File: src/rtl/div_ratio_ctrl.sv
// -----------------------------------------------------------------------------
// div_ratio_ctrl
//
// Run/stop and ratio controller for the lab clock-divider datapath. Produces a
// 50%-duty divided clock whose period is 2*cur_half clk cycles, and a one-cycle
// tick at the start of every period. New ratios arrive over a valid/ready
// handshake. By default they take effect only on a period boundary, so div_out
// never shows a runt pulse.
//
// Build option:
//   DIV_IMMEDIATE_EN  when defined, a legal ratio accepted while running is
//                     applied on the next cycle and restarts the period. PEND is
//                     never entered and cfg_ready is constant 1. When undefined
//                     (default), the switch is deferred to the next boundary.
//
// Parameters:
//   CNT_W     width of the half-period counter and of cfg_half/cur_half
//   DEF_HALF  half-period loaded at reset (1..2^CNT_W-1, 1 = divide-by-2)
//
// Ports:
//   clk        in   system clock, all logic on posedge
//   rst        in   synchronous active-high reset, overrides all inputs
//   en         in   run request, acted on from IDLE and at period boundaries
//   cfg_valid  in   new half-period offered
//   cfg_half   in   requested half-period (0 is illegal, flagged on err)
//   cfg_ready  out  controller accepts cfg this cycle
//   div_out    out  divided square wave (registered)
//   tick       out  one-cycle pulse coincident with each div_out rise
//   cur_half   out  half-period currently in force
//   err        out  one-cycle pulse after a cfg_half==0 transfer
//   dbg_state  out  FSM state (0 IDLE, 1 RUN, 2 PEND) for observation
//
// Handshake: a transfer happens on a rising clk edge where cfg_valid and
// cfg_ready are both 1. The source holds cfg_valid and cfg_half stable until
// that edge. cfg_ready depends only on the registered state, never on
// cfg_valid.
// -----------------------------------------------------------------------------
module div_ratio_ctrl #(
  parameter int          CNT_W    = 8,
  parameter int unsigned DEF_HALF = 1
) (
  input  logic             clk,
  input  logic             rst,
  input  logic             en,
  input  logic             cfg_valid,
  input  logic [CNT_W-1:0] cfg_half,
  output logic             cfg_ready,
  output logic             div_out,
  output logic             tick,
  output logic [CNT_W-1:0] cur_half,
  output logic             err,
  output logic [1:0]       dbg_state
);

  localparam logic [CNT_W-1:0] DEF_HALF_C = CNT_W'(DEF_HALF);
  localparam logic [CNT_W-1:0] ONE_C      = CNT_W'(1);

  typedef enum logic [1:0] {
    IDLE = 2'd0,
    RUN  = 2'd1,
    PEND = 2'd2
  } state_t;

  state_t           state;
  logic [CNT_W-1:0] count;
  logic [CNT_W-1:0] pend_half;

  logic xfer;
  logic cfg_zero;
  logic legal;
  logic half_end;
  logic boundary;

`ifdef DIV_IMMEDIATE_EN
  assign cfg_ready = 1'b1;
`else
  assign cfg_ready = (state != PEND);
`endif

  assign dbg_state = state;

  assign xfer     = cfg_valid && cfg_ready;
  assign cfg_zero = (cfg_half == '0);
  assign legal    = xfer && !cfg_zero;

  // Last cycle of a half period.
  assign half_end = (count == (cur_half - ONE_C));
  // Last cycle of the low half, which is the end of a full period.
  assign boundary = half_end && !div_out;

  always_ff @(posedge clk) begin
    if (rst) begin
      state     <= IDLE;
      count     <= '0;
      pend_half <= '0;
      cur_half  <= DEF_HALF_C;
      div_out   <= 1'b0;
      tick      <= 1'b0;
      err       <= 1'b0;
    end else begin
      tick <= 1'b0;
      // A zero half-period is accepted so the source is not blocked. It is
      // then discarded and flagged.
      err  <= xfer && cfg_zero;

      case (state)
        IDLE: begin
          div_out <= 1'b0;
          count   <= '0;
          // A ratio accepted together with en already shapes the first period.
          if (legal) begin
            cur_half <= cfg_half;
          end
          if (en) begin
            state   <= RUN;
            div_out <= 1'b1;
            tick    <= 1'b1;
          end
        end

        RUN: begin
`ifdef DIV_IMMEDIATE_EN
          if (legal) begin
            // Immediate switch: restart the period with the new ratio.
            cur_half <= cfg_half;
            count    <= '0;
            div_out  <= 1'b1;
            tick     <= 1'b1;
          end else begin
            if (half_end) begin
              count   <= '0;
              div_out <= !div_out;
            end else begin
              count <= count + ONE_C;
            end
            if (boundary) begin
              if (en) begin
                tick <= 1'b1;
              end else begin
                state   <= IDLE;
                div_out <= 1'b0;
              end
            end
          end
`else
          if (half_end) begin
            count   <= '0;
            div_out <= !div_out;
          end else begin
            count <= count + ONE_C;
          end
          if (boundary) begin
            if (en) begin
              tick <= 1'b1;
            end else begin
              state   <= IDLE;
              div_out <= 1'b0;
            end
          end
          if (legal) begin
            // If we are stopping at this boundary, there is no running period
            // to protect, so the value is applied as it would be in IDLE.
            // Otherwise it is parked until the next boundary.
            if (boundary && !en) begin
              cur_half <= cfg_half;
            end else begin
              pend_half <= cfg_half;
              state     <= PEND;
            end
          end
`endif
        end

        PEND: begin
          if (half_end) begin
            count   <= '0;
            div_out <= !div_out;
          end else begin
            count <= count + ONE_C;
          end
          if (boundary) begin
            // The new ratio governs the period that starts on this edge.
            cur_half <= pend_half;
            if (en) begin
              state <= RUN;
              tick  <= 1'b1;
            end else begin
              state   <= IDLE;
              div_out <= 1'b0;
            end
          end
        end

        default: begin
          state   <= IDLE;
          count   <= '0;
          div_out <= 1'b0;
        end
      endcase
    end
  end

endmodule

File: config.mk
export PLATFORM = asap7
export DESIGN_NAME = div_ratio_ctrl
export DESIGN_NICKNAME = d
export VERILOG_FILES = /design/src/rtl/div_ratio_ctrl.sv
export SDC_FILE = /design/constraint.sdc
export NUM_CORES = 1
export LEC_CHECK = 0
export ABC_CLOCK_PERIOD_IN_PS = 1050
export BUFFER_PORTS_ARGS = -buffer_cell BUFx4_ASAP7_75t_R
export CAP_MARGIN = 15
export CELL_PAD_IN_SITES_DETAIL_PLACEMENT = 1
export CELL_PAD_IN_SITES_GLOBAL_PLACEMENT = 1
export CORE_MARGIN = 1.5
export CORE_UTILIZATION = 48
export CORNER = WC
export CTS_CLUSTER_SIZE = 10
export DETAILED_ROUTE_END_ITERATION = 8
export HOLD_SLACK_MARGIN = 3.0
export PLACE_DENSITY_LB_ADDON = 0.25
export SLEW_MARGIN = 15
export SYNTH_ARGS = -nofsm -noshare
export SYNTH_HDL_FRONTEND = slang
export SYNTH_SLANG_ARGS = --single-unit
File: constraint.sdc
# times in ps, capacitances in fF
create_clock -name clk -period 1050 [get_ports clk]
set_clock_uncertainty 10 [all_clocks]
set_input_delay 210 -clock clk [delete_from_list [all_inputs] [get_ports clk]]
set_output_delay 210 -clock clk [all_outputs]
set_load 5 [all_outputs]
# Word-level counts from Yosys, hierarchy flattened
# Index checks and enable logic that the tools add are counted.
[totals] regBits=29 inputBits=12 output_inout_bits=14 word_cells=56
[classes] addsub=2 n_eq_ne=9 n_mux=20 n_bitwise=2 n_reduce_logical=16
[op_table] cell="8-bit two-way mux" count=4
[op_table] cell="8-bit one-hot mux with 3 select lines" count=1
[op_table] cell="2-bit two-way mux" count=6
[op_table] cell="2-bit != test (second input constant)" count=6
[op_table] cell="8-bit by 1-bit adder with 8-bit output (second input constant)" count=1
[op_table] cell="8-bit equality test" count=1
[op_table] cell="8-bit zero test" count=1
[op_table] cell="8-bit by 1-bit subtractor with 8-bit output (second input constant)" count=1
[op_table] cell="1-bit two-way mux" count=6
[op_table] cell="2-bit one-hot mux with 3 select lines" count=1
[op_table] cell="1-bit logical AND" count=5
[op_table] cell="5-bit AND reduction" count=1
[op_table] cell="1-bit one-hot mux with 2 select lines" count=2
[op_table] cell="1-bit zero test" count=3
[op_table] cell="3-bit AND reduction" count=1
[op_table] cell="3-bit nonzero test" count=1
[op_table] cell="3-bit OR reduction" count=1
[op_table] cell="2-bit by 1-bit equality test with 1-bit output (second input constant)" count=1
[op_table] cell="2-bit equality test (second input constant)" count=1
[op_table] cell="2-bit zero test" count=1
[op_table] cell="1-bit inverter" count=2
[op_table] cell="2-bit AND reduction" count=1
[op_table] cell="2-bit OR reduction" count=1

# Logic depth before layout (Yosys ltp)
# Gate-level depths: netlist (run 1).
[logic_depth] ltp_word=7 mapped_depth=11 ltp_nobuf=8

# Least setup slack after synthesis (run 1)
# OpenSTA, ideal clock, no wires.
[synth_timing] path_kind="input port to flip-flop" from="input port cfg_half[7]" to="register pend_half[6]" setup_time_ps=7.9 arrival_time_ps=543.5 required_time_ps=1032.1 setup_slack_ps=488.6 path_stages=10 path_buffers=3 path_cell_list="OR4x1 > OR2x2 > AND3x1 > NAND2x1 > AO21x1 > BUFx6f > BUFx12f > NAND2x1 > OA211x2 > BUFx6f"
[synth_between] elab_chain_len=4
[synth_rtl] element="start, declared" line="46" source="input logic [CNT_W-1:0] cfg_half,"
[synth_rtl] element="8-bit zero test" line="83" source="assign cfg_zero = (cfg_half == '0);"
[synth_rtl] element="1-bit zero test" line="84" source="assign legal = xfer && !cfg_zero;"
[synth_rtl] element="1-bit logical AND" line="84"
[synth_rtl] element="3-bit AND reduction (no source line)"
[synth_rtl] element="end signal, assigned" line="167" source="pend_half <= cfg_half;"
[synth_rtl] element="end, declared" line="66" source="logic [CNT_W-1:0] pend_half;"
# Every way passes these cells.
# A chain may end at the register's enable or synchronous reset.

# Final worst setup path (run 1)
[layout_timing] from="register state[1] (netlist: dbg_state[1])" to="output port cfg_ready"
[layout_between] elab_chain_len=1
[layout_rtl] element="start, declared" line="64" source="state_t state;"
[layout_rtl] element="start signal, assigned" line="93" source="state <= IDLE;"
[layout_rtl] element="start signal, assigned" line="115" source="state <= RUN;"
[layout_rtl] element="start signal, assigned" line="156" source="state <= IDLE;"
[layout_rtl] element="2-bit != test" line="77" source="assign cfg_ready = (state != PEND);"
[layout_rtl] element="end, declared" line="47" source="output logic cfg_ready,"
# Every way passes these cells.

==> metrics.yaml, run 1 <==
run_status:
  outcome: "finished, final reports clean"
global_routing:
  grt_use_total: 0.0619
  grt_max_degree: 21
  first_global_vias: 1778
  grt-ovfl-total: 0
  grt_pass1_wl_um: 819
die:
  coreArea_um2: 50.4
  dieWidth_um: 10.2
  die_h_um: 10.2
  num_rows: 26
  design.die.area_um2: 105
  io_pins: 26
  start_util: 0.497
clocking:
  cts-root-buf: "BUFx2"
  clock_latency_ps: 73
  post-cts-setup-buffers: 0
  cts_inserted_buffers: 5
  clkTransAtPathRegs_ps: 42
  cts.path.max_buffers: 2
  cts_sinks: 29
  tritoncts: "done"
  cts_resized: 0
  hold_buffers: 0
  ctsHtreeMaxLevel: 2
sta:
  drv_slew: 0
  fin_crit_sh: 0.548
  layout_min_cycle_time_ps: 575
  max_slew.worst_pin.slew_ps: 213
  fin_setup_tns_ps: 0
  max_slew_margin: 0.334
  clock.fmax_ghz: 1.74
  fin_ws_ps: 475
  hold_viol: 0
  final-setup-viol-count: 0
  grt_setup_unrepaired: "no"
finish:
  finalNetCount: 227
  final_common_cell: "DFFHQNx1"
  layout-drive-gt1-share: 0.353
  fin_util: 0.558
  final_cell_mix: "DFFHQNx1, NAND2x1, BUFx4"
  regArea_um2: 8.46
  syn_to_final_growth_pct: 12.2
  n_fill_cell: 375
  multiInputGateArea_um2: 14.2
  n_antenna_cell: 0
place:
  gp_congestion: 0.511
  dp_hpwl_um: 379
  preCtsSetupSlack_ps: 413
  io_buffers: 25
synth:
  yosysTopAreaCellShare: 0.337
  syn-num-nets: 212
  syn_inst: 200
  synth_largest_area_cell: "DFFHQNx1"
  synthTopCellsByArea: "DFFHQNx1, NAND2x1, AND3x1, OA211x2, BUFx2"
  synthFlopType: "DFFHQNx1"
  ys_seq_elements: 29
  synth_cell_types: 32
  avgSynthCellArea_um2: 0.125
  yosysSeqAreaShare: 0.337
  synth_warnings: 1
  synthArstFlopShare: 0
  syn-cell-area_um2: 25.1
critical_path:
  crit_arrival_ps: 355
  path_max_fanout: 18
  critPathCaptureType: "primary output"
  required_ps: 830
  worstSetupPathType: "flop to primary output"
  worst_setup_path_start_kind: "flop"
drt:
  vias: 1797
  drc_errors: 0
  wl_per_cell_um: 1.85
  wl_um: 493
  vias_per_cell: 6.73
  final_antenna_net_count: 0
  drt-initial-drc-count: 38
  dr.pass1.iters: 4
pwr:
  power_uw: 102
  p_per_area_mw_per_mm2: 3620
  peakVddDrop_v: 0.000743
  leakagePower_nw: 346
job:
  cap_viol_max_count: 0
worst_hold_path:
  hold_path.class: "flop to flop"
## state kept, by name, summed over array words and instances, names as in the netlist
| name | flops |
|---|---|
| pend_half | 8 |
| count | 8 |
| tick | 1 |
| div_out | 1 |
| cur_half | 8 |
| dbg_state | 2 |
| err | 1 |
## synth_stat cells (all sizes together), types with 2 or more instances
master	instances
BUF	17
OR4	5
AND3	15
OA211	9
DFFHQN	29
XNOR2	6
AND4	13
NOR2	9
AO32	2
OR3	5
OA21	9
AND2	5
AO21	9
XOR2	6
NAND2	28
AND5	3
OR2	3
INV	19
OAI21	2
## kinds of logic (layout without fill, tap and decap cells)
| logic type | count (synthesis) | count (layout) | synth area share |
|---|---|---|---|
| AND/OR/NAND/NOR | 89 | 89 | 0.343 |
| buffers and inverters | 36 | 51 | 0.0971 |
| AO/OA/AOI/OAI | 33 | 33 | 0.140 |
| flip-flops | 29 | 29 | 0.337 |
| XOR/XNOR | 12 | 12 | 0.0774 |
| adder cells (fa/ha/maj) | 1 | 1 | 0.00524 |
## per-layer routing
layer | routed length [µm] | track usage | vias up
M1 | - | - | 708
M2 | 204 | 0.132 | 989
M3 | 230 | 0.118 | 85
M4 | 40 | 0.0299 | 15
M5 | 17 | 0.0231 | 0
M6 | 0 | 0 | 0
M7 | 0 | 0 | -
## power by group
group	leakage, nW	internal (mW)	switching [mW]
combinational	261	0.0234	0.0245
sequential	77.2	0.0334	0.00565
clock	7.54	0.00586	0.00851
## metrics by stage
stage,instances,instance area [µm²],hold slack [ps]
2_1_floorplan,200,25.1,92.2
3_3_place_gp,260,27.6,95.6
3_5_place_dp,260,27.6,97.9
4_1_cts,267,28.1,97.8
5_1_grt,267,28.1,102
6_report,267,28.1,99.1
## worst max-delay path: stages, from the launching register on
cell and delay, ps:
DFFHQNx1 111, INVx2 28, AND2x4 56, INVx2 31, BUFx4 55
## path summary, 6_finish.rpt
path	slack, ps	end	startpoint	cells after the start
max	475	cfg_ready	dbg_state[1]	4
min	99	count[6]	count[6]	2
max reg2reg	478	pend_half[4]	cur_half[1]	6
min reg2reg	99	count[6]	count[6]	2
## final cells by class
| type | count | area share |
|---|---|---|
| Timing Repair Buffer | 25 | 0.0908 |
| Multi-Input combinational cell | 135 | 0.504 |
| Inverter | 19 | 0.0306 |
| Tap cell | 52 | 0.0539 |
| Sequential cell | 29 | 0.301 |
| Clock buffer | 7 | 0.0197 |
Note: power is estimated with default switching activity, not from simulation.
==> run 2: changes to the inputs <==
--- a/config.mk
+++ b/config.mk
@@ -5,13 +5,14 @@
 export SDC_FILE = /design/constraint.sdc
 export NUM_CORES = 1
 export LEC_CHECK = 0
-export ABC_CLOCK_PERIOD_IN_PS = 1050
+export ABC_AREA = 1
+export ABC_CLOCK_PERIOD_IN_PS = 580
 export BUFFER_PORTS_ARGS = -buffer_cell BUFx4_ASAP7_75t_R
 export CAP_MARGIN = 15
 export CELL_PAD_IN_SITES_DETAIL_PLACEMENT = 1
 export CELL_PAD_IN_SITES_GLOBAL_PLACEMENT = 1
 export CORE_MARGIN = 1.5
-export CORE_UTILIZATION = 48
+export CORE_UTILIZATION = 46
 export CORNER = WC
 export CTS_CLUSTER_SIZE = 10
 export DETAILED_ROUTE_END_ITERATION = 8
==> constraint.sdc (replaced) <==
# times in ps, capacitances in fF
create_clock -name clk -period 580 [get_ports clk]
set_clock_uncertainty 10 [all_clocks]
set_input_delay 116 -clock clk [delete_from_list [all_inputs] [get_ports clk]]
set_output_delay 116 -clock clk [all_outputs]
set_load 5 [all_outputs]
==> metrics.yaml, run 2 <==
synth:
  synth_warnings: 1
  synth_cell_types: 30
  ys_seq_elements: 29
  synthTopCellsByArea: "DFFHQNx1, AOI21x1, NAND3x1, XOR2x2, AO21x1"
  synthFlopType: "DFFHQNx1"
  synth_largest_area_cell: "DFFHQNx1"
  synthArstFlopShare: 0
  syn_inst: 242
  syn-num-nets: 254
  avgSynthCellArea_um2: 0.124
  yosysTopAreaCellShare: 0.281
  syn-cell-area_um2: 30.1
  ys_top_cells_by_count: "INVx1, DFFHQNx1, AOI21x1"
  yosysSeqAreaShare: 0.281
  synth_most_common_cell: "INVx1"
global_routing:
  grt_max_degree: 19
  top_usage_layer: "M3"
  grt-ovfl-total: 0
  m3_usage: 0.124
  grt_use_total: 0.0592
  first_global_vias: 1953
  grt_util_m2: 0.123
  grt_pass1_wl_um: 937
  use_m4: 0.0216
drt:
  wl_per_cell_um: 1.70
  vias: 2018
  wl_m2_um: 230
  wl_m3_um: 288
  dr.pass1.iters: 2
  drt-initial-drc-count: 20
  final_antenna_net_count: 0
  vias_per_cell: 6.04
  wl_m4_um: 36
  drc_errors: 0
  wl_um: 568
die:
  die_h_um: 11.1
  design.die.area_um2: 123
  start_util: 0.477
  coreArea_um2: 63.0
  io_pins: 26
  num_rows: 29
  dieWidth_um: 11.1
critical_path:
  path_buf_inv: 2
  r2r_setup_slack_ps: 20
  r2r-start: "cur_half[2]"
  cp_slowest_cell: "DFFHQNx1"
  crit_family: "simple AND/OR/NAND/NOR gates"
  rr_worst_depth: 11
  slowest_delay_ps: 123
  required_ps: 620
  worst_setup_path_start_kind: "flop"
  worstSetupPathType: "flop to flop"
  critPathCaptureType: "flop"
  path_cells: "NAND3x1 -> NOR3x1 -> XNOR2x2 -> NAND2x1 -> NOR2x1 -> NAND3x2 -> OAI21x1 -> BUFx6f -> BUFx6f -> AO21x1 -> AOI21x1"
  crit_arrival_ps: 601
  r2r-end: "cur_half[6]"
  path_max_fanout: 9
  cpMostUsedCell: "BUFx6f"
worst_hold_path:
  min_path_cells: 2
  hp-start: "cfg_valid"
  whs_endpoint: "err"
  hold_path.class: "primary input to flop"
pwr:
  peakVddDrop_v: 0.00110
  p_per_area_mw_per_mm2: 5500
  leakagePower_nw: 419
finish:
  n_fill_cell: 466
  multiInputGateArea_um2: 18.6
  syn_to_final_growth_pct: 17.6
  fin_util: 0.561
  regArea_um2: 8.46
  layout-drive-gt1-share: 0.275
  final_cell_mix: "INVx1, DFFHQNx1, BUFx4"
  design_area_um2: 35.3
  n_antenna_cell: 0
  finalNetCount: 287
  reg_top3: "count x8, cur_half x8, pend_half x8"
  final_common_cell: "INVx1"
sta:
  layout_min_cycle_time_ps: 560
  max_slew.worst_pin.slew_ps: 151
  fin_crit_sh: 0.966
  whs_ps: 74.1
  final-setup-viol-count: 0
  hold_viol: 0
  fin_ws_ps: 19.7
  clock.fmax_ghz: 1.78
  max_slew_margin: 0.529
  drv_slew: 0
  fin_setup_tns_ps: 0
run_status:
  outcome: "finished, final reports clean"
job:
  cap_viol_max_count: 0
place:
  dp_hpwl_um: 456
  gp_congestion: 0.504
  io_buffers: 25
  place_area_um2: 33.8
  preCtsSetupSlack_ps: 16.8
clocking:
  clock_latency_ps: 76
  cts.path.max_buffers: 2
  cts-root-buf: "BUFx2"
  clkTransAtPathRegs_ps: 48
  hold_buffers: 0
  tritoncts: "done"
  cts_sinks: 29
  ctsHtreeMaxLevel: 2
  cts_inserted_buffers: 5
[run 2: metal layers]
layer,vias up,part of all wire
M1,845,-
M2,1090,0.40
M3,69,0.51
M4,14,0.063
M5,0,0.021
M6,0,0
M7,-,0
[run 2: power by group]
part,switching (mW),internal (mW)
clock,0.0163,0.0194
sequential,0.00517,0.0544
combinational,0.0574,0.0412
total,0.0788,0.115
[run 2: cell families (layout without fill, tap and decap cells)]
kind of cell | Yosys count | after routing | share of synthesized area
AOI/OAI and AO/OA | 62 | 62 | 0.223
DFF | 29 | 29 | 0.281
xor gates and xnor gates | 18 | 18 | 0.0975
buffers and inverters | 53 | 86 | 0.106
and+or+nand+nor | 80 | 81 | 0.293
[run 2: what timing repair did]
item / in CTS / in global routing
setup endpoints to repair: 0 / 10
resized for setup: 0 / 7
setup buffers: 0 / 3
[run 2: per-stage QoR]
| step | std cells | total power, mW |
|---|---|---|
| 2_1_floorplan | 242 | 0.143 |
| 3_3_place_gp | 321 | 0.156 |
| 3_5_place_dp | 321 | 0.157 |
| 4_1_cts | 329 | 0.192 |
| 5_1_grt | 334 | 0.202 |
| 6_report | 334 | 0.194 |
[run 2: worst max path at each step]
stage	startpoint	endpoint	slack, ps	depth (start not counted)
final	cur_half[2]	cur_half[6]	20	11
after detailed placement	cur_half[1]	dbg_state[0]	17	10
after global routing	cur_half[1]	cur_half[6]	-4	13
after global placement	cur_half[1]	dbg_state[0]	30	10
after floorplan	cur_half[0]	cur_half[6]	34	12
after CTS	cur_half[1]	cur_half[6]	8	10
[run 2: area by class of cell]
| type | count | area share |
|---|---|---|
| multi-input cells | 161 | 0.528 |
| inverters | 39 | 0.0503 |
| clock buffers | 8 | 0.0239 |
| repair buffers | 39 | 0.111 |
| flip-flops and latches | 29 | 0.239 |
| well taps | 58 | 0.0479 |
==> run 3: changes to the inputs <==
--- a/config.mk
+++ b/config.mk
@@ -11,9 +11,9 @@
 export CAP_MARGIN = 15
 export CELL_PAD_IN_SITES_DETAIL_PLACEMENT = 1
 export CELL_PAD_IN_SITES_GLOBAL_PLACEMENT = 1
-export CORE_MARGIN = 1.5
 export CORE_UTILIZATION = 46
 export CORNER = WC
+export CTS_CLUSTER_DIAMETER = 8
 export CTS_CLUSTER_SIZE = 10
 export DETAILED_ROUTE_END_ITERATION = 8
 export HOLD_SLACK_MARGIN = 3.0
==> metrics.yaml, run 3 (synthesized netlist as in run 2, its figures left out) <==
run_status:
  outcome: "finished, final reports clean"
die:
  design.die.area_um2: 102
  coreArea_um2: 63.0
  dieWidth_um: 10.1
  io_pins: 26
  start_util: 0.477
  die_h_um: 10.1
  num_rows: 29
pwr:
  p_per_area_mw_per_mm2: 5460
  peakVddDrop_v: 0.00114
  leakagePower_nw: 403
drt:
  final_antenna_net_count: 0
  wl_m3_um: 269
  wl_um: 539
  dr.pass1.iters: 2
  wl_m2_um: 227
  vias_per_cell: 6.14
  vias: 2019
  drc_errors: 0
  wl_m4_um: 29
  wl_per_cell_um: 1.64
  drt-initial-drc-count: 12
finish:
  final_cell_mix: "INVx1, DFFHQNx1, BUFx4"
  reg_top3: "count x8, cur_half x8, pend_half x8"
  final_common_cell: "INVx1"
  final_cells: 329
  finalNetCount: 282
  n_fill_cell: 482
  layout-drive-gt1-share: 0.262
  syn_to_final_growth_pct: 15.1
  n_antenna_cell: 0
sta:
  drv_slew: 0
  final-setup-viol-count: 0
  hold_viol: 0
  whs_ps: 73.8
  layout_min_cycle_time_ps: 562
  fin_ws_ps: 18.4
  max_slew.worst_pin.slew_ps: 146
  clock.fmax_ghz: 1.78
  max_slew_margin: 0.545
  fin_crit_sh: 0.968
clocking:
  cts_inserted_buffers: 5
  cts_sinks: 29
  cts.path.max_buffers: 2
  tritoncts: "done"
  cts-root-buf: "BUFx2"
  clock_latency_ps: 75
  ctsHtreeMaxLevel: 2
  clkTransAtPathRegs_ps: 46
critical_path:
  crit_arrival_ps: 610
  path_max_fanout: 15
  worstSetupPathType: "flop to flop"
  critPathCaptureType: "flop"
  worst_setup_path_start_kind: "flop"
  required_ps: 628
place:
  dp_hpwl_um: 435
  place_inst: 319
  io_buffers: 25
  preCtsSetupSlack_ps: 18.4
  gp_congestion: 0.529
global_routing:
  grt_pass1_wl_um: 915
  grt_use_total: 0.0713
  grt-ovfl-total: 0
  grt_max_degree: 18
  first_global_vias: 1976
worst_hold_path:
  hold_path.class: "primary input to flop"
job:
  cap_viol_max_count: 0
run 3: cell count changes in the layout (fill, tap and decap cells not counted):
cell,before,now
BUFx2,14,10
BUFx6f,4,1
BUFx3,1,3
BUFx4f,0,2
BUFx10,2,1
NOR2x1,16,15
NOR3x1,4,5
NOR3x2,1,0
run 3: layer usage:
layer | share of wire | up-vias | GRT usage
M7 | 0 | - | 0
M6 | 0 | 0 | 0
M5 | 0.022 | 0 | 0.0203
M4 | 0.054 | 17 | 0.0227
M3 | 0.50 | 58 | 0.150
M2 | 0.42 | 1110 | 0.152
M1 | - | 834 | -
run 3: power by group:
group | switching (mW) | total, mW | internal (mW)
Combinational | 0.0558 | 0.0950 | 0.0389
Sequential | 0.00545 | 0.0599 | 0.0544
Clock | 0.0168 | 0.0342 | 0.0174
Total | 0.0781 | 0.189 | 0.111
run 3: path summary, 6_finish.rpt:
check	start	to	slack, ps	cells past startpoint
worst max-delay path	cur_half[1]	cur_half[1]	18	12
worst min register to register	pend_half[1]	pend_half[1]	82	3
worst min-delay path	cfg_valid	err	74	2
worst max register to register	cur_half[1]	cur_half[1]	18	12
run 3: metrics by stage:
stage                     utilization  setup TNS [ps]  cell area (µm²)  power, mW
after detailed placement        0.533               0             33.6      0.157
after CTS                       0.546               0             34.4      0.189
after global routing            0.549          -0.798             34.6      0.196
after floorplan                     -               0             30.1      0.143
after global placement          0.533               0             33.6      0.156
final                           0.549               0             34.6      0.189
run 3: cell type report:
| cell class | count | area [µm²] | area share |
|---|---|---|---|
| clock buffers | 8 | 0.802 | 0.0232 |
| inverters | 39 | 1.78 | 0.0514 |
| multi-input cells | 160 | 18.4 | 0.533 |
| flip-flops and latches | 29 | 8.46 | 0.244 |
| well taps | 58 | 1.69 | 0.0489 |
| repair buffers | 35 | 3.44 | 0.0995 |
run 3: critical path: stages (launching register included):
cell and delay, ps:
DFFHQNx1 118, NAND2x2 45, NOR2x2 34, NAND2x1 23, XOR2x2 49, XOR2x1 41
NOR2x1 35, NAND3x2 24, OAI21x1 43, BUFx6f 52, BUFx3 34, NAND3x1 14
AOI21x1 18
run 3: repair_timing:
item | in CTS | in global routing
setup buffers | 0 | 2
setup endpoints to repair | 0 | 12
gates resized for setup | 0 | 2
hold buffers | 0 | 0
